<file path="config.mk">
export PLATFORM = asap7
export DESIGN_NAME = mcyc_ctrl
export DESIGN_NICKNAME = d
export VERILOG_FILES = /design/src/rtl/mcyc_pkg.sv /design/src/rtl/mcyc_decode.sv /design/src/rtl/mcyc_ctrl.sv
export SDC_FILE = /design/constraint.sdc
export NUM_CORES = 1
export LEC_CHECK = 0
export ABC_AREA = 1
export BUFFER_PORTS_ARGS = -buffer_cell BUFx2_ASAP7_75t_R
export CAP_MARGIN = 20
export CORE_ASPECT_RATIO = 1.2
export CORE_MARGIN = 0.75
export CORE_UTILIZATION = 30
export CORNER = TC
export CTS_BUF_LIST = BUFx2_ASAP7_75t_R BUFx4_ASAP7_75t_R BUFx8_ASAP7_75t_R
export DETAILED_ROUTE_END_ITERATION = 7
export SLEW_MARGIN = 20
export SYNTH_ARGS = -nofsm -noshare
export SYNTH_HDL_FRONTEND = slang
export SYNTH_SLANG_ARGS = --single-unit
</file>
<file path="constraint.sdc">
# times in ps, capacitances in fF
create_clock -name clk -period 460 [get_ports clk]
set_input_delay 69 -clock clk [delete_from_list [all_inputs] [get_ports clk]]
set_output_delay 69 -clock clk [all_outputs]
set_load 2 [all_outputs]
</file>
<file path="src/rtl/mcyc_pkg.sv">
// Shared encodings for the multi-cycle MIPS sequencer: states, exception causes,
// instruction classes, opcode/funct values and the datapath control codes.
package mcyc_pkg;

    typedef enum logic [2:0] {
        ST_IDLE   = 3'd0,
        ST_FETCH  = 3'd1,
        ST_DECODE = 3'd2,
        ST_EXEC   = 3'd3,
        ST_MEM    = 3'd4,
        ST_WB     = 3'd5,
        ST_EXCEPT = 3'd6
    } state_t;

    localparam logic [1:0] CAUSE_NONE    = 2'd0;
    localparam logic [1:0] CAUSE_ILLEGAL = 2'd1;
    localparam logic [1:0] CAUSE_TIMEOUT = 2'd2;

    typedef enum logic [3:0] {
        CL_RALU, CL_IALU, CL_LOAD, CL_STORE, CL_BRANCH,
        CL_JUMP, CL_JAL, CL_JR, CL_ILLEGAL
    } iclass_t;

    localparam logic [5:0] OP_RTYPE = 6'h00;
    localparam logic [5:0] OP_J     = 6'h02;
    localparam logic [5:0] OP_JAL   = 6'h03;
    localparam logic [5:0] OP_BEQ   = 6'h04;
    localparam logic [5:0] OP_BNE   = 6'h05;
    localparam logic [5:0] OP_ADDI  = 6'h08;
    localparam logic [5:0] OP_ADDIU = 6'h09;
    localparam logic [5:0] OP_SLTI  = 6'h0a;
    localparam logic [5:0] OP_SLTIU = 6'h0b;
    localparam logic [5:0] OP_ANDI  = 6'h0c;
    localparam logic [5:0] OP_ORI   = 6'h0d;
    localparam logic [5:0] OP_XORI  = 6'h0e;
    localparam logic [5:0] OP_LUI   = 6'h0f;
    localparam logic [5:0] OP_LW    = 6'h23;
    localparam logic [5:0] OP_SW    = 6'h2b;

    localparam logic [5:0] F_SLL  = 6'h00;
    localparam logic [5:0] F_SRL  = 6'h02;
    localparam logic [5:0] F_SRA  = 6'h03;
    localparam logic [5:0] F_JR   = 6'h08;
    localparam logic [5:0] F_ADD  = 6'h20;
    localparam logic [5:0] F_ADDU = 6'h21;
    localparam logic [5:0] F_SUB  = 6'h22;
    localparam logic [5:0] F_SUBU = 6'h23;
    localparam logic [5:0] F_AND  = 6'h24;
    localparam logic [5:0] F_OR   = 6'h25;
    localparam logic [5:0] F_XOR  = 6'h26;
    localparam logic [5:0] F_NOR  = 6'h27;
    localparam logic [5:0] F_SLT  = 6'h2a;
    localparam logic [5:0] F_SLTU = 6'h2b;

    // ALUOp_BNE makes the ALU raise Zero on inequality, so Zero is always "take branch".
    localparam logic [4:0] ALUOp_NOP  = 5'd0;
    localparam logic [4:0] ALUOp_ADD  = 5'd1;
    localparam logic [4:0] ALUOp_SUB  = 5'd2;
    localparam logic [4:0] ALUOp_AND  = 5'd3;
    localparam logic [4:0] ALUOp_OR   = 5'd4;
    localparam logic [4:0] ALUOp_XOR  = 5'd5;
    localparam logic [4:0] ALUOp_NOR  = 5'd6;
    localparam logic [4:0] ALUOp_SLT  = 5'd7;
    localparam logic [4:0] ALUOp_SLTU = 5'd8;
    localparam logic [4:0] ALUOp_SLL  = 5'd9;
    localparam logic [4:0] ALUOp_SRL  = 5'd10;
    localparam logic [4:0] ALUOp_SRA  = 5'd11;
    localparam logic [4:0] ALUOp_LUI  = 5'd12;
    localparam logic [4:0] ALUOp_BNE  = 5'd13;

    localparam logic [2:0] NPC_PLUS4  = 3'd0;
    localparam logic [2:0] NPC_BRANCH = 3'd1;
    localparam logic [2:0] NPC_JUMP   = 3'd2;
    localparam logic [2:0] NPC_JR     = 3'd3;
    localparam logic [2:0] NPC_EXCEPT = 3'd4;

    localparam logic [1:0] EXT_ZERO = 2'd0;
    localparam logic [1:0] EXT_SIGN = 2'd1;
    localparam logic [1:0] EXT_LUI  = 2'd2;

    localparam logic [1:0] GPRSel_RD  = 2'd0;
    localparam logic [1:0] GPRSel_RT  = 2'd1;
    localparam logic [1:0] GPRSel_31  = 2'd2;

    localparam logic [2:0] WDSel_FromALU = 3'd0;
    localparam logic [2:0] WDSel_FromMEM = 3'd1;
    localparam logic [2:0] WDSel_FromPC  = 3'd2;

    function automatic iclass_t classify(input logic [5:0] op, input logic [5:0] fn);
        iclass_t c;
        c = CL_ILLEGAL;
        case (op)
            OP_RTYPE: begin
                case (fn)
                    F_JR: c = CL_JR;
                    F_SLL, F_SRL, F_SRA, F_ADD, F_ADDU, F_SUB, F_SUBU,
                    F_AND, F_OR, F_XOR, F_NOR, F_SLT, F_SLTU: c = CL_RALU;
                    default: c = CL_ILLEGAL;
                endcase
            end
            OP_ADDI, OP_ADDIU, OP_SLTI, OP_SLTIU,
            OP_ANDI, OP_ORI, OP_XORI, OP_LUI: c = CL_IALU;
            OP_LW:          c = CL_LOAD;
            OP_SW:          c = CL_STORE;
            OP_BEQ, OP_BNE: c = CL_BRANCH;
            OP_J:           c = CL_JUMP;
            OP_JAL:         c = CL_JAL;
            default:        c = CL_ILLEGAL;
        endcase
        return c;
    endfunction

endpackage

</file>
<file path="src/rtl/mcyc_decode.sv">
// Combinational instruction classifier: opcode/funct to class, ALU operation,
// A-operand select and immediate extension mode. No state, zero latency.
module mcyc_decode
    import mcyc_pkg::*;
(
    input  logic [5:0] opcode,
    input  logic [5:0] funct,
    output iclass_t    iclass,
    output logic [4:0] aluop,
    output logic       asel,
    output logic [1:0] extop
);

    always_comb begin
        iclass = classify(opcode, funct);
        aluop  = ALUOp_NOP;
        asel   = 1'b0;
        extop  = EXT_ZERO;
        case (iclass)
            CL_RALU: begin
                case (funct)
                    F_ADD, F_ADDU: aluop = ALUOp_ADD;
                    F_SUB, F_SUBU: aluop = ALUOp_SUB;
                    F_AND:         aluop = ALUOp_AND;
                    F_OR:          aluop = ALUOp_OR;
                    F_XOR:         aluop = ALUOp_XOR;
                    F_NOR:         aluop = ALUOp_NOR;
                    F_SLT:         aluop = ALUOp_SLT;
                    F_SLTU:        aluop = ALUOp_SLTU;
                    F_SLL: begin aluop = ALUOp_SLL; asel = 1'b1; end
                    F_SRL: begin aluop = ALUOp_SRL; asel = 1'b1; end
                    F_SRA: begin aluop = ALUOp_SRA; asel = 1'b1; end
                    default:       aluop = ALUOp_NOP;
                endcase
            end
            CL_IALU: begin
                case (opcode)
                    OP_ADDI, OP_ADDIU: begin aluop = ALUOp_ADD;  extop = EXT_SIGN; end
                    OP_SLTI:           begin aluop = ALUOp_SLT;  extop = EXT_SIGN; end
                    OP_SLTIU:          begin aluop = ALUOp_SLTU; extop = EXT_SIGN; end
                    OP_ANDI:           aluop = ALUOp_AND;
                    OP_ORI:            aluop = ALUOp_OR;
                    OP_XORI:           aluop = ALUOp_XOR;
                    OP_LUI:            begin aluop = ALUOp_LUI;  extop = EXT_LUI;  end
                    default:           aluop = ALUOp_NOP;
                endcase
            end
            CL_LOAD, CL_STORE: begin
                aluop = ALUOp_ADD;
                extop = EXT_SIGN;
            end
            CL_BRANCH: begin
                aluop = (opcode == OP_BNE) ? ALUOp_BNE : ALUOp_SUB;
                extop = EXT_SIGN;
            end
            default: ;
        endcase
    end

endmodule

</file>
<file path="src/rtl/mcyc_ctrl.sv">
// Multi-cycle MIPS sequencer: FETCH/DECODE/EXEC/MEM/WB over one ALU and one memory port.
// Latency 3-5 cycles at zero-wait memory; stalls on mem_ready and traps after MEM_TIMEOUT waits.
module mcyc_ctrl
    import mcyc_pkg::*;
#(
    parameter int MEM_TIMEOUT = 16,
    parameter int CNT_W       = $clog2(MEM_TIMEOUT)
) (
    input  logic       clk,
    input  logic       rst_n,
    input  logic [5:0] opcode,
    input  logic [5:0] funct,
    input  logic       Zero,
    input  logic       mem_ready,
    output logic       mem_req,
    output logic       IorD,
    output logic       IRWr,
    output logic       PCWr,
    output logic       RFWr,
    output logic       DMWr,
    output logic [4:0] ALUOp,
    output logic [2:0] NPCOp,
    output logic [1:0] EXTOp,
    output logic       ASel,
    output logic       BSel,
    output logic [1:0] GPRSel,
    output logic [2:0] WDSel,
    output logic       instr_done,
    output logic       exc,
    output logic [1:0] exc_cause,
    output logic [2:0] state
);

    localparam logic [CNT_W-1:0] TMO_LAST = CNT_W'(MEM_TIMEOUT - 1);

    state_t           cur_state, next_state;
    logic [CNT_W-1:0] wait_cnt;
    logic             cnt_inc;
    logic [5:0]       lat_opcode, lat_funct;
    logic [1:0]       cause_q, cause_nxt;
    iclass_t          live_class;
    iclass_t          lat_class;
    logic [4:0]       lat_aluop;
    logic             lat_asel;
    logic [1:0]       lat_extop;
    logic             mem_tmo;

    // DECODE judges legality on the live IR; everything after uses the latched copy.
    assign live_class = classify(opcode, funct);
    assign mem_tmo    = (wait_cnt == TMO_LAST);
    assign state      = cur_state;
    assign exc_cause  = cause_q;

    mcyc_decode u_decode (
        .opcode (lat_opcode),
        .funct  (lat_funct),
        .iclass (lat_class),
        .aluop  (lat_aluop),
        .asel   (lat_asel),
        .extop  (lat_extop)
    );

    always_ff @(posedge clk or negedge rst_n) begin
        if (!rst_n) begin
            cur_state  <= ST_IDLE;
            wait_cnt   <= '0;
            lat_opcode <= '0;
            lat_funct  <= '0;
            cause_q    <= CAUSE_NONE;
        end else begin
            cur_state <= next_state;
            if (next_state != cur_state) begin
                wait_cnt <= '0;
            end else if (cnt_inc) begin
                wait_cnt <= wait_cnt + CNT_W'(1);
            end
            if (cur_state == ST_DECODE) begin
                lat_opcode <= opcode;
                lat_funct  <= funct;
            end
            if (next_state == ST_EXCEPT) begin
                cause_q <= cause_nxt;
            end
        end
    end

    always_comb begin
        next_state = cur_state;
        cnt_inc    = 1'b0;
        cause_nxt  = CAUSE_NONE;
        mem_req    = 1'b0;
        IorD       = 1'b0;
        IRWr       = 1'b0;
        PCWr       = 1'b0;
        RFWr       = 1'b0;
        DMWr       = 1'b0;
        ALUOp      = ALUOp_NOP;
        NPCOp      = NPC_PLUS4;
        EXTOp      = EXT_ZERO;
        ASel       = 1'b0;
        BSel       = 1'b0;
        GPRSel     = GPRSel_RD;
        WDSel      = WDSel_FromALU;
        instr_done = 1'b0;
        exc        = 1'b0;

        case (cur_state)
            ST_IDLE: next_state = ST_FETCH;

            ST_FETCH: begin
                mem_req = 1'b1;
                if (mem_ready) begin
                    IRWr       = 1'b1;
                    next_state = ST_DECODE;
                end else if (mem_tmo) begin
                    next_state = ST_EXCEPT;
                    cause_nxt  = CAUSE_TIMEOUT;
                end else begin
                    cnt_inc = 1'b1;
                end
            end

            ST_DECODE: begin
                if (live_class == CL_ILLEGAL) begin
                    next_state = ST_EXCEPT;
                    cause_nxt  = CAUSE_ILLEGAL;
                end else begin
                    next_state = ST_EXEC;
                end
            end

            ST_EXEC: begin
                ALUOp = lat_aluop;
                ASel  = lat_asel;
                EXTOp = lat_extop;
                BSel  = (lat_class == CL_IALU) || (lat_class == CL_LOAD) ||
                        (lat_class == CL_STORE);
                case (lat_class)
                    CL_RALU, CL_IALU:   next_state = ST_WB;
                    CL_LOAD, CL_STORE:  next_state = ST_MEM;
                    CL_BRANCH: begin
                        NPCOp      = Zero ? NPC_BRANCH : NPC_PLUS4;
                        PCWr       = 1'b1;
                        instr_done = 1'b1;
                        next_state = ST_FETCH;
                    end
                    CL_JUMP, CL_JAL: begin
                        NPCOp      = NPC_JUMP;
                        PCWr       = 1'b1;
                        instr_done = 1'b1;
                        next_state = ST_FETCH;
                        if (lat_class == CL_JAL) begin
                            RFWr   = 1'b1;
                            GPRSel = GPRSel_31;
                            WDSel  = WDSel_FromPC;
                        end
                    end
                    CL_JR: begin
                        NPCOp      = NPC_JR;
                        PCWr       = 1'b1;
                        instr_done = 1'b1;
                        next_state = ST_FETCH;
                    end
                    default: begin
                        next_state = ST_EXCEPT;
                        cause_nxt  = CAUSE_ILLEGAL;
                    end
                endcase
            end

            ST_MEM: begin
                mem_req = 1'b1;
                IorD    = 1'b1;
                DMWr    = (lat_class == CL_STORE);
                if (mem_ready) begin
                    if (lat_class == CL_STORE) begin
                        PCWr       = 1'b1;
                        instr_done = 1'b1;
                        next_state = ST_FETCH;
                    end else begin
                        next_state = ST_WB;
                    end
                end else if (mem_tmo) begin
                    next_state = ST_EXCEPT;
                    cause_nxt  = CAUSE_TIMEOUT;
                end else begin
                    cnt_inc = 1'b1;
                end
            end

            ST_WB: begin
                RFWr       = 1'b1;
                PCWr       = 1'b1;
                instr_done = 1'b1;
                GPRSel     = (lat_class == CL_RALU) ? GPRSel_RD : GPRSel_RT;
                WDSel      = (lat_class == CL_LOAD) ? WDSel_FromMEM : WDSel_FromALU;
                next_state = ST_FETCH;
            end

            ST_EXCEPT: begin
                exc        = 1'b1;
                NPCOp      = NPC_EXCEPT;
                PCWr       = 1'b1;
                next_state = ST_FETCH;
            end

            default: next_state = ST_IDLE;
        endcase
    end

endmodule

</file>
==> results of run 1 <==
==> report_power, final <==
part | switching (W) | total, W | internal (W) | leakage, nW
logic | 0.000193 | 0.000315 | 0.000122 | 22.6
registers | 0.0000392 | 0.000117 | 0.0000779 | 3.46
clock network | 0.0000157 | 0.0000297 | 0.0000140 | 0.426
==> synth_stat cells, types with 4 or more instances <==
cell	number	area, sq um
AOI21x1	12	1.400
NAND3x1	11	1.764
INVx2	9	0.5249
BUFx2	6	0.4374
OAI21x1	8	0.9331
OR3x1	7	0.6124
NOR2x1	38	3.324
DFFASRHQNx1	21	7.961
NAND2x1	21	1.837
AND2x2	12	1.050
NAND2x2	14	2.041
INVx1	28	1.225
AO21x1	19	1.662
NOR2x2	9	1.312
AND3x1	13	1.137
OA21x2	4	0.4082
==> worst paths after layout <==
| path | start | end | cells past startpoint |
|---|---|---|---|
| worst max-delay path | lat_opcode[2]$_DFFE_PN0P_ | ALUOp[3] | 9 |
| max in group asynchronous | rst_n | wait_cnt[0]$_DFF_PN0_ | 1 |
| worst min-delay path | rst_n | lat_funct[1]$_DFFE_PN0P_ | 1 |
| min in group clk | funct[4] | lat_funct[4]$_DFFE_PN0P_ | 2 |
| worst max register to register | lat_opcode[2]$_DFFE_PN0P_ | state[0]$_DFF_PN0_ | 8 |
| worst min register to register | exc_cause[1]$_DFFE_PN0P_ | exc_cause[1]$_DFFE_PN0P_ | 1 |
==> kinds of logic after synthesis <==
group | count (synthesis) | share of synthesized area
AND/OR/NAND/NOR | 135 | 0.4793
adder cells (fa/ha/maj) | 1 | 0.004225
other | 2 | 0.002817
AO/OA/AOI/OAI | 48 | 0.1629
XOR/XNOR | 1 | 0.005164
buffers and inverters | 49 | 0.08920
flip-flops | 21 | 0.2563
==> state kept, by name, summed over array words and instances, names as in the netlist <==
| name | cells |
|---|---|
| lat_funct | 6 |
| lat_opcode | 6 |
| state | 3 |
| exc_cause | 2 |
| wait_cnt | 4 |
==> routing by layer <==
metal,routed length [um],GRT usage,vias to the layer above
M6,0,0,0
M2,218,0.1164,1149
M5,28,0.02434,0
M1,-,-,911
M4,33,0.007344,33
M7,0,0,-
M3,283,0.1092,95
==> worst reg2reg max path, stage delays in order, from the launching register on <==
cell and delay, ps:
DFFASRHQNx1 100, NAND2x2 33, NOR2x2 21, NAND2x2 22
NOR2x2 21, OR2x6 33, NOR3x2 27, NAND3x2 24
NAND2x2 19
==> final cells by class <==
type / count / area (sq um) / area share
timing repair buffer: 45 / 3.310 / 0.08902
clock buffer: 4 / 0.3791 / 0.01020
inverter: 39 / 1.895 / 0.05098
sequential: 21 / 7.961 / 0.2141
tie: 23 / 1.006 / 0.02706
multi-input combinational: 185 / 20.24 / 0.5443
tap: 82 / 2.391 / 0.06431
==> through the flow <==
step	cells	hold WS, ps	util	setup WS (ps)	power [W]
after floorplan	278	47.84	-	112.0	0.0003948
after global placement	395	58.00	0.3600	79.04	0.0004348
after detailed placement	395	59.63	0.3600	75.35	0.0004355
after CTS	399	25.46	0.3637	14.32	0.0004663
after global routing	399	25.10	0.3637	2.544	0.0004839
final	399	24.68	0.3637	18.17	0.0004617
==> qor.csv, run 1 <==
metric;value;unit
result of the run;finished, final reports clean;
pin count of the biggest net entering global routing;28;
# IOs;46;
Antenna diodes;0;
final critical-path share of the clock period;0.9605;
wire length of the first global-routing pass;950;um
Arrival @ worst endpoint;373;ps
total global-route track usage;0.05296;
die outline width;10.79;um
via count of the routed design;2188;
Pins Over Slew Limit;0;
unrepaired setup endpoints after global routing;false;
number of filler instances in the final layout;534;
ratio of cells with drive above 1 in the final layout;0.3438;
cell type group with the largest total delay on the critical path;simple AND/OR/NAND/NOR gates;
TritonCTS clock tree;built;
most frequent cells in the layout;BUFx2 (44), NOR2x1 (38), INVx1 (28);
upper clock frequency limit;2.263;GHz
Post-CTS Resized;0;
DRT iter0 DRCs;43;
sequential-to-total area share from yosys stat;0.2563;
CTS sink count;21;
# H-tree levels;1;
area of the die;136.4;sq um
number of optimization iterations in the first detailed-route pass;4;
final setup violating endpoints;0;
Max Cap Violations;0;
insertion delay to the later sink of the worst-skew pair;52;ps
Area Overhead vs Synth;19.72;%
number of buffers created by CTS;3;
highest fanout seen on the critical path;8;
Post-Route WL;563;um
height of the die;12.64;um
std cell rows;41;
number of vias per cell;5.484;
final weighted congestion of routability-driven global placement;0.6043;
number of synthesis warnings;1;
Min Clock Period, post-route;441.8;ps
overall overflow remaining after global route;0;
clock skew after layout;2.417;ps
slowest stage cell, crit path;DFFASRHQNx1;
IR Drop Worst-Case VDD;0.002499;V
remaining antenna violation count after routing;0;
static power due to leakage;26.50;nW
final routed DRC violation total;0;
post-CTS clock slew at the launch and capture registers of the worst setup and hold paths;21;ps
transition time of the tightest slew-check pin;98.89;ps
DP Area;36.80;sq um
core outline area;102.2;sq um
root cell of the clock tree;BUFx4;
async set-or-reset flop fraction in the synthesized netlist;1.000;
Critical Path, Cell by Cell;NAND2x2 > NOR2x2 > NAND2x2 > NOR2x2 > OR2x6 > NOR3x2 > NAND3x2 > OAI21x1 > BUFx2;
number of buffers added to fix hold violations after cts;0;
Slew HR;0.6910;
required time of the critical path;391;ps
Post-Syn Instances;257;
starting density of the core;0.3038;
type of destination of the critical path;output port;
post-detail-place hpwl;487.7;um
final net count;334;
power density over the cells;12420;nW/um^2
number of global-route vias before repair;2192;
Min-Delay Path Class;in2async;
class of the most critical setup path;reg2out;
number of buffers inserted by port buffering;43;
synth unique cells;36;
number of failing hold endpoints at the final stage;0;
synthesized flop and latch total;21;
most common cell after layout, fill and taps aside;BUFx2;
setup total negative slack;0;ps
Buf+Inv Stages, Crit Path;1;
internal reg-to-reg setup slack;143;ps
final instance area;37.18;sq um
Post-CTS Setup Repair Bufs;0;
mean cell area of the mapped netlist;0.1208;sq um
type of origin of the critical path;register;
clock buffer depth;2;
wire length per cell after detailed routing;1.411;um
critical path's largest stage delay;100;ps
post-synthesis cell area;31.06;sq um
predominant post-synthesis flop cell;DFFASRHQNx1;
Power figures use the tool's default switching activity.
==> run 2: changes to the inputs <==
Settings changed: ABC_AREA 1 to default.
==> run 2 against run 1 <==
Maximum frequency fell by 1.3%. Critical path depth fell by 2. Core utilization rose by 0.31 points. Synthesized cell count fell by 1.9%. Count of clock-buffer cells in the layout fell by 1. Via count rose by 10%. Clock power fell by 13%. Clock skew rose by 4.0 ps. Critical path type unchanged. Critical endpoint is now ALUOp[0]. Largest power group unchanged.
==> qor.csv, run 2 <==
metric;value;unit;change
result of the run;finished, final reports clean;;unchanged
number of failing hold endpoints at the final stage;0;;unchanged
post-synthesis cell area;29.45;sq um;was 31.06 sq um
highest fanout seen on the critical path;9;;was 8
post-CTS clock slew at the launch and capture registers of the worst setup and hold paths;43;ps;was 21 ps
clock buffer depth;2;;unchanged
Buf+Inv Stages, Crit Path;2;;was 1
total global-route track usage;0.06297;;was 0.05296
wire length per cell after detailed routing;1.715;um;was 1.411 um
final setup violating endpoints;0;;unchanged
DP Worst Slack;74.55;ps;was 75.35 ps
number of buffers added to fix hold violations after cts;0;;unchanged
number of vias per cell;6.292;;was 5.484
Fin Hold WS;26.73;ps;was 24.68 ps
Final Power;0.0004857;W;was 0.0004617 W
most frequent cell after synthesis;INVx1;;was NOR2x1
via count of the routed design;2410;;was 2188
clock skew after layout;6.409;ps;was 2.417 ps
type of destination of the critical path;output port;;unchanged
pin count of the biggest net entering global routing;22;;was 28
TritonCTS clock tree;built;;unchanged
final routed DRC violation total;0;;unchanged
async set-or-reset flop fraction in the synthesized netlist;1.000;;unchanged
overall overflow remaining after global route;0;;unchanged
most common cell after layout, fill and taps aside;BUFx2;;unchanged
class of the most critical setup path;reg2out;;unchanged
area share of the largest cell type after synthesis;0.2703;;was 0.2563
required time of the critical path;391;ps;about the same
IR Drop Worst-Case VDD;0.002876;V;was 0.002499 V
number of buffers created by CTS;3;;unchanged
largest registers;lat_funct: 6 flops, lat_opcode: 6 flops, wait_cnt: 4 flops;;unchanged
Area Overhead vs Synth;18.27;%;was 19.72%
height of the die;12.35;um;was 12.64 um
WP depth;7;;was 9
root cell of the clock tree;BUFx2;;was BUFx4
cell type group with the largest total delay on the critical path;compound AO/OA/AOI/OAI gates;;was simple AND/OR/NAND/NOR gates
unrepaired setup endpoints after global routing;false;;unchanged
# H-tree levels;1;;unchanged
insertion delay to the later sink of the worst-skew pair;50;ps;was 52 ps
Post-CTS Resized;0;;unchanged
die outline width;10.54;um;was 10.79 um
M4 wire length;42;um;was 33 um
ratio of cells with drive above 1 in the final layout;0.4066;;was 0.3438
static power due to leakage;25.32;nW;was 26.50 nW
routed length on M2;270;um;was 218 um
internal reg-to-reg setup slack;143;ps;about the same
mean cell area of the mapped netlist;0.1169;sq um;was 0.1208 sq um
Critical Path, Cell by Cell;INVx1 > OA211x2 > OA211x2 > OA21x2 > AND2x4 > AO32x1 > BUFx2;;was NAND2x2 > NOR2x2 > NAND2x2 > NOR2x2 > OR2x6 > NOR3x2 > NAND3x2 > OAI21x1 > BUFx2
Min-Delay Path Class;in2async;;unchanged
cell type with the largest total area after synthesis;DFFASRHQNx1;;unchanged
post-detail-place hpwl;534.2;um;was 487.7 um
setup slack of the critical path after layout;12.51;ps;was 18.17 ps
Post-Syn Instances;252;;was 257
core outline area;94.96;sq um;was 102.2 sq um
area of the die;130.3;sq um;was 136.4 sq um
top layer in use;M5;;unchanged
setup total negative slack;0;ps;unchanged
power density over the cells;13940;nW/um^2;was 12420 nW/um^2
total placed cells including tap cells;379;;was 395
# IOs;46;;unchanged
final net count;322;;was 334
cell occurring most often along the worst timing path;OA211x2;;
leading cell types by total area after synthesis;DFFASRHQNx1 (27%), AND2x2 (6.8%), AO21x1 (6.8%);;was DFFASRHQNx1 (26%), NOR2x1 (11%), NAND2x2 (6.6%)
remaining antenna violation count after routing;0;;unchanged
DRT iter0 DRCs;53;;was 43
upper clock frequency limit;2.235;GHz;was 2.263 GHz
top cells by count, synth;INVx1 (28), AND2x2 (23), AO21x1 (23);;was NOR2x1 (38), INVx1 (28), DFFASRHQNx1 (21), NAND2x1 (21), AO21x1 (19)
std cell rows;39;;was 41
slowest stage cell, crit path;DFFASRHQNx1;;unchanged
transition time of the tightest slew-check pin;101.4;ps;was 98.89 ps
Arrival @ worst endpoint;378;ps;was 373 ps
number of standard cells in the layout, taps in and fillers out;383;;was 399
endpoint of the most critical register-to-register path;exc_cause[0]$_DFFE_PN0P_;;was state[0]$_DFF_PN0_
critical path's largest stage delay;97;ps;was 100 ps
final critical-path share of the clock period;0.9728;;was 0.9605
final weighted congestion of routability-driven global placement;0.5395;;was 0.6043
Pins Over Slew Limit;0;;unchanged
synth unique cells;44;;was 36
Post-Route WL;657;um;was 563 um
Min Clock Period, post-route;447.5;ps;was 441.8 ps
number of cells on the worst reg-to-reg path;6;;was 8
number of global-route vias before repair;2268;;was 2192
Post-CTS Setup Repair Bufs;0;;unchanged
number of buffers inserted by port buffering;43;;unchanged
number of synthesis warnings;1;;unchanged
Antenna diodes;0;;unchanged
wire length of the first global-routing pass;1072;um;was 950 um
most frequent cells in the layout;BUFx2 (46), INVx1 (28), AND2x2 (23), AO21x1 (23);;was BUFx2 (44), NOR2x1 (38), INVx1 (28)
predominant post-synthesis flop cell;DFFASRHQNx1;;unchanged
startpoint of the most critical register-to-register path;state[1]$_DFF_PN0_;;was lat_opcode[2]$_DFFE_PN0P_
Max Cap Violations;0;;unchanged
routed length on M3;330;um;was 283 um
CTS sink count;21;;unchanged
number of optimization iterations in the first detailed-route pass;4;;unchanged
sequential-to-total area share from yosys stat;0.2703;;was 0.2563
synthesized flop and latch total;21;;unchanged
type of origin of the critical path;register;;unchanged
Slew HR;0.6831;;was 0.6910
starting density of the core;0.3102;;was 0.3038
==> run 2: worst max path at each step <==
stage          slack [ps]                       from        to
6_report               13   lat_funct[1]$_DFFE_PN0P_  ALUOp[0]
3_3_place_gp           79   lat_funct[1]$_DFFE_PN0P_  ALUOp[0]
4_1_cts                13   lat_funct[1]$_DFFE_PN0P_  ALUOp[0]
5_1_grt               0.2  lat_opcode[0]$_DFFE_PN0P_  ALUOp[0]
3_5_place_dp           75   lat_funct[1]$_DFFE_PN0P_  ALUOp[0]
2_1_floorplan         118  lat_opcode[0]$_DFFE_PN0P_  ALUOp[0]
==> run 2: stage by stage <==
stage | area (sq um) | util
global route | 34.83 | 0.3668
global placement | 34.55 | 0.3639
finish | 34.83 | 0.3668
detailed placement | 34.55 | 0.3639
floorplan | 30.37 | -
CTS | 34.83 | 0.3668
==> run 2: report_power, final <==
part / total, W / internal, W / switching, W
sequential: 0.000122 / 0.0000819 / 0.0000397
combinational: 0.000338 / 0.000168 / 0.000170
clock: 0.0000259 / 0.00000737 / 0.0000185
==> run 2: area by class of cell <==
cell class	instances	area (sq um)
fill	542	60.13
multi-input combinational	176	18.14
sequential	21	7.961
timing repair buffer	51	3.835
tap	78	2.274
inverter	30	1.341
tie	23	1.006
clock buffer	3	0.2187
clock inverter	1	0.05832
==> run 2: routing by layer <==
metal  track usage  vias up
M7               0        -
M6               0        0
M5         0.01327        0
M4         0.01218       18
M3          0.1305      136
M2          0.1485     1296
M1               -      960
==> run 2: cells by family after synthesis <==
logic type               Yosys count  share of synthesized area
adder cells (fa/ha/maj)            1                   0.004455
buffers and inverters             53                     0.1109
AND/OR/NAND/NOR                   97                     0.3089
XOR/XNOR                           3                    0.01634
other                              2                   0.002970
AO/OA/AOI/OAI                     75                     0.2861
flip-flops                        21                     0.2703
==> run 3: changes to the inputs <==
Settings changed: CORE_ASPECT_RATIO 1.2 to default.
==> run 3 against run 2 <==
Count of clock-buffer cells in the layout stayed put. Maximum frequency is 0.28% higher. Via count is 4.9% higher. First-iteration DRC count is 5.7% lower. Sequential share of layout area is 0.19 points lower. Combinational power is 4% higher. Sequential power hardly changed. Power is 2.5% higher. Routed wire length is 0.30% higher. Cell count is 0.26% lower. Register-to-register slack worse by 22 ps. Largest cell class unchanged. Largest power group unchanged.
==> qor.csv, run 3 (synthesis gave the netlist of run 2 again) <==
metric;value;unit;change
upper clock frequency limit;2.241;GHz;was 2.235 GHz
most frequent cells in the layout;BUFx2 (46), INVx1 (28), AND2x2 (23), AO21x1 (23);;unchanged
Post-CTS Resized;0;;unchanged
post-CTS clock slew at the launch and capture registers of the worst setup and hold paths;41;ps;was 43 ps
Area Overhead vs Synth;19.26;%;was 18.27%
root cell of the clock tree;BUFx2;;unchanged
class of the most critical setup path;reg2out;;unchanged
number of buffers added to fix hold violations after cts;0;;unchanged
transition time of the tightest slew-check pin;109.4;ps;was 101.4 ps
post-detail-place hpwl;522.4;um;was 534.2 um
number of cells on the worst reg-to-reg path;6;;unchanged
Min-Delay Path Class;in2async;;unchanged
type of destination of the critical path;output port;;unchanged
number of buffers inserted by port buffering;43;;unchanged
core outline area;96.05;sq um;was 94.96 sq um
area of the die;130.1;sq um;was 130.3 sq um
CTS sink count;21;;unchanged
clock buffer depth;2;;unchanged
IR Drop Worst-Case VDD;0.003543;V;was 0.002876 V
Arrival @ worst endpoint;377;ps;was 378 ps
pin count of the biggest net entering global routing;22;;unchanged
insertion delay to the later sink of the worst-skew pair;49;ps;was 50 ps
wire length per cell after detailed routing;1.725;um;was 1.715 um
Max Cap Violations;0;;unchanged
result of the run;finished, final reports clean;;unchanged
highest fanout seen on the critical path;15;;was 9
Min Clock Period, post-route;446.2;ps;was 447.5 ps
remaining antenna violation count after routing;0;;unchanged
wire length of the first global-routing pass;1065;um;was 1072 um
Pins Over Slew Limit;0;;unchanged
final setup violating endpoints;0;;unchanged
die outline width;11.41;um;was 10.54 um
Slew HR;0.6581;;was 0.6831
unrepaired setup endpoints after global routing;false;;unchanged
number of global-route vias before repair;2303;;was 2268
final critical-path share of the clock period;0.9701;;was 0.9728
most common cell after layout, fill and taps aside;BUFx2;;unchanged
# H-tree levels;1;;unchanged
clock skew after layout;5.076;ps;was 6.409 ps
overall overflow remaining after global route;0;;unchanged
number of failing hold endpoints at the final stage;0;;unchanged
std cell rows;36;;was 39
DRT iter0 DRCs;50;;was 53
starting density of the core;0.3066;;was 0.3102
number of buffers created by CTS;3;;unchanged
required time of the critical path;391;ps;about the same
total placed cells including tap cells;372;;was 379
power density over the cells;14170;nW/um^2;was 13940 nW/um^2
final net count;327;;was 322
M4 wire length;57;um;was 42 um
largest registers;lat_funct: 6 flops, lat_opcode: 6 flops, wait_cnt: 4 flops;;unchanged
final weighted congestion of routability-driven global placement;0.5571;;was 0.5395
number of vias per cell;6.620;;was 6.292
# IOs;46;;unchanged
static power due to leakage;25.91;nW;was 25.32 nW
setup total negative slack;0;ps;unchanged
TritonCTS clock tree;built;;unchanged
Antenna diodes;0;;unchanged
routed length on M2;285;um;was 270 um
Post-Route WL;659;um;was 657 um
number of optimization iterations in the first detailed-route pass;4;;unchanged
via count of the routed design;2529;;was 2410
number of standard cells in the layout, taps in and fillers out;382;;was 383
routed length on M3;307;um;was 330 um
height of the die;11.41;um;was 12.35 um
total global-route track usage;0.06082;;was 0.06297
final routed DRC violation total;0;;unchanged
ratio of cells with drive above 1 in the final layout;0.4161;;was 0.4066
type of origin of the critical path;register;;unchanged
## run 3: critical path: stages (launching register included)
cell	delay, ps
DFFASRHQNx1	109
INVx1	34
OR4x2	56
OA211x2	47
AND2x4	26
AO32x1	32
BUFx2	24
## run 3: path summary, 6_finish.rpt
| path | startpoint | endpoint | slack [ps] |
|---|---|---|---|
| setup / recovery | lat_opcode[2]$_DFFE_PN0P_ | ALUOp[0] | 14 |
| hold reg to reg | exc_cause[1]$_DFFE_PN0P_ | exc_cause[1]$_DFFE_PN0P_ | 54 |
| setup reg to reg | lat_opcode[2]$_DFFE_PN0P_ | exc_cause[1]$_DFFE_PN0P_ | 121 |
| max in group asynchronous | rst_n | lat_opcode[1]$_DFFE_PN0P_ | 407 |
| hold / removal | rst_n | wait_cnt[1]$_DFF_PN0_ | 20 |
| min in group clk | funct[0] | lat_funct[0]$_DFFE_PN0P_ | 33 |
## run 3: area by class of cell
class	count	area, sq um
fill	511	60.93
clock buffer	3	0.2187
tie	23	1.006
clock inverter	1	0.08748
tap	72	2.100
multi-input combinational	176	18.14
sequential	21	7.961
timing repair buffer	56	4.272
inverter	30	1.341
## run 3: metrics by stage
| step | instance area, sq um | total power [W] | setup WS (ps) | util | hold WS, ps |
|---|---|---|---|---|---|
| after floorplan | 30.37 | 0.0004278 | 118.5 | - | 47.84 |
| after global placement | 34.29 | 0.0004594 | 72.64 | 0.3570 | 58.59 |
| after detailed placement | 34.29 | 0.0004609 | 68.46 | 0.3570 | 57.46 |
| after CTS | 34.60 | 0.0004866 | 3.989 | 0.3602 | 22.67 |
| after global routing | 35.12 | 0.0005191 | 2.481 | 0.3657 | 19.91 |
| final | 35.12 | 0.0004976 | 13.75 | 0.3657 | 20.33 |
## run 3: timing repair
item                       4_1_cts  5_1_grt
hold endpoints to repair         0        0
setup endpoints to repair        0        3
setup buffers                    0        6
## run 3: power breakdown
part	total (W)	internal [W]	switching [W]
combinational	0.000351	0.000175	0.000175
sequential	0.000121	0.0000819	0.0000393
clock	0.0000257	0.00000785	0.0000178
total	0.000498	0.000265	0.000232
## run 3: layer usage
layer | vias to the layer above | track usage | share of wire
M7 | - | 0 | 0
M6 | 0 | 0 | 0
M5 | 0 | 0.008734 | 0.012
M4 | 18 | 0.01744 | 0.086
M3 | 161 | 0.1137 | 0.47
M2 | 1380 | 0.1558 | 0.43
M1 | 970 | - | -
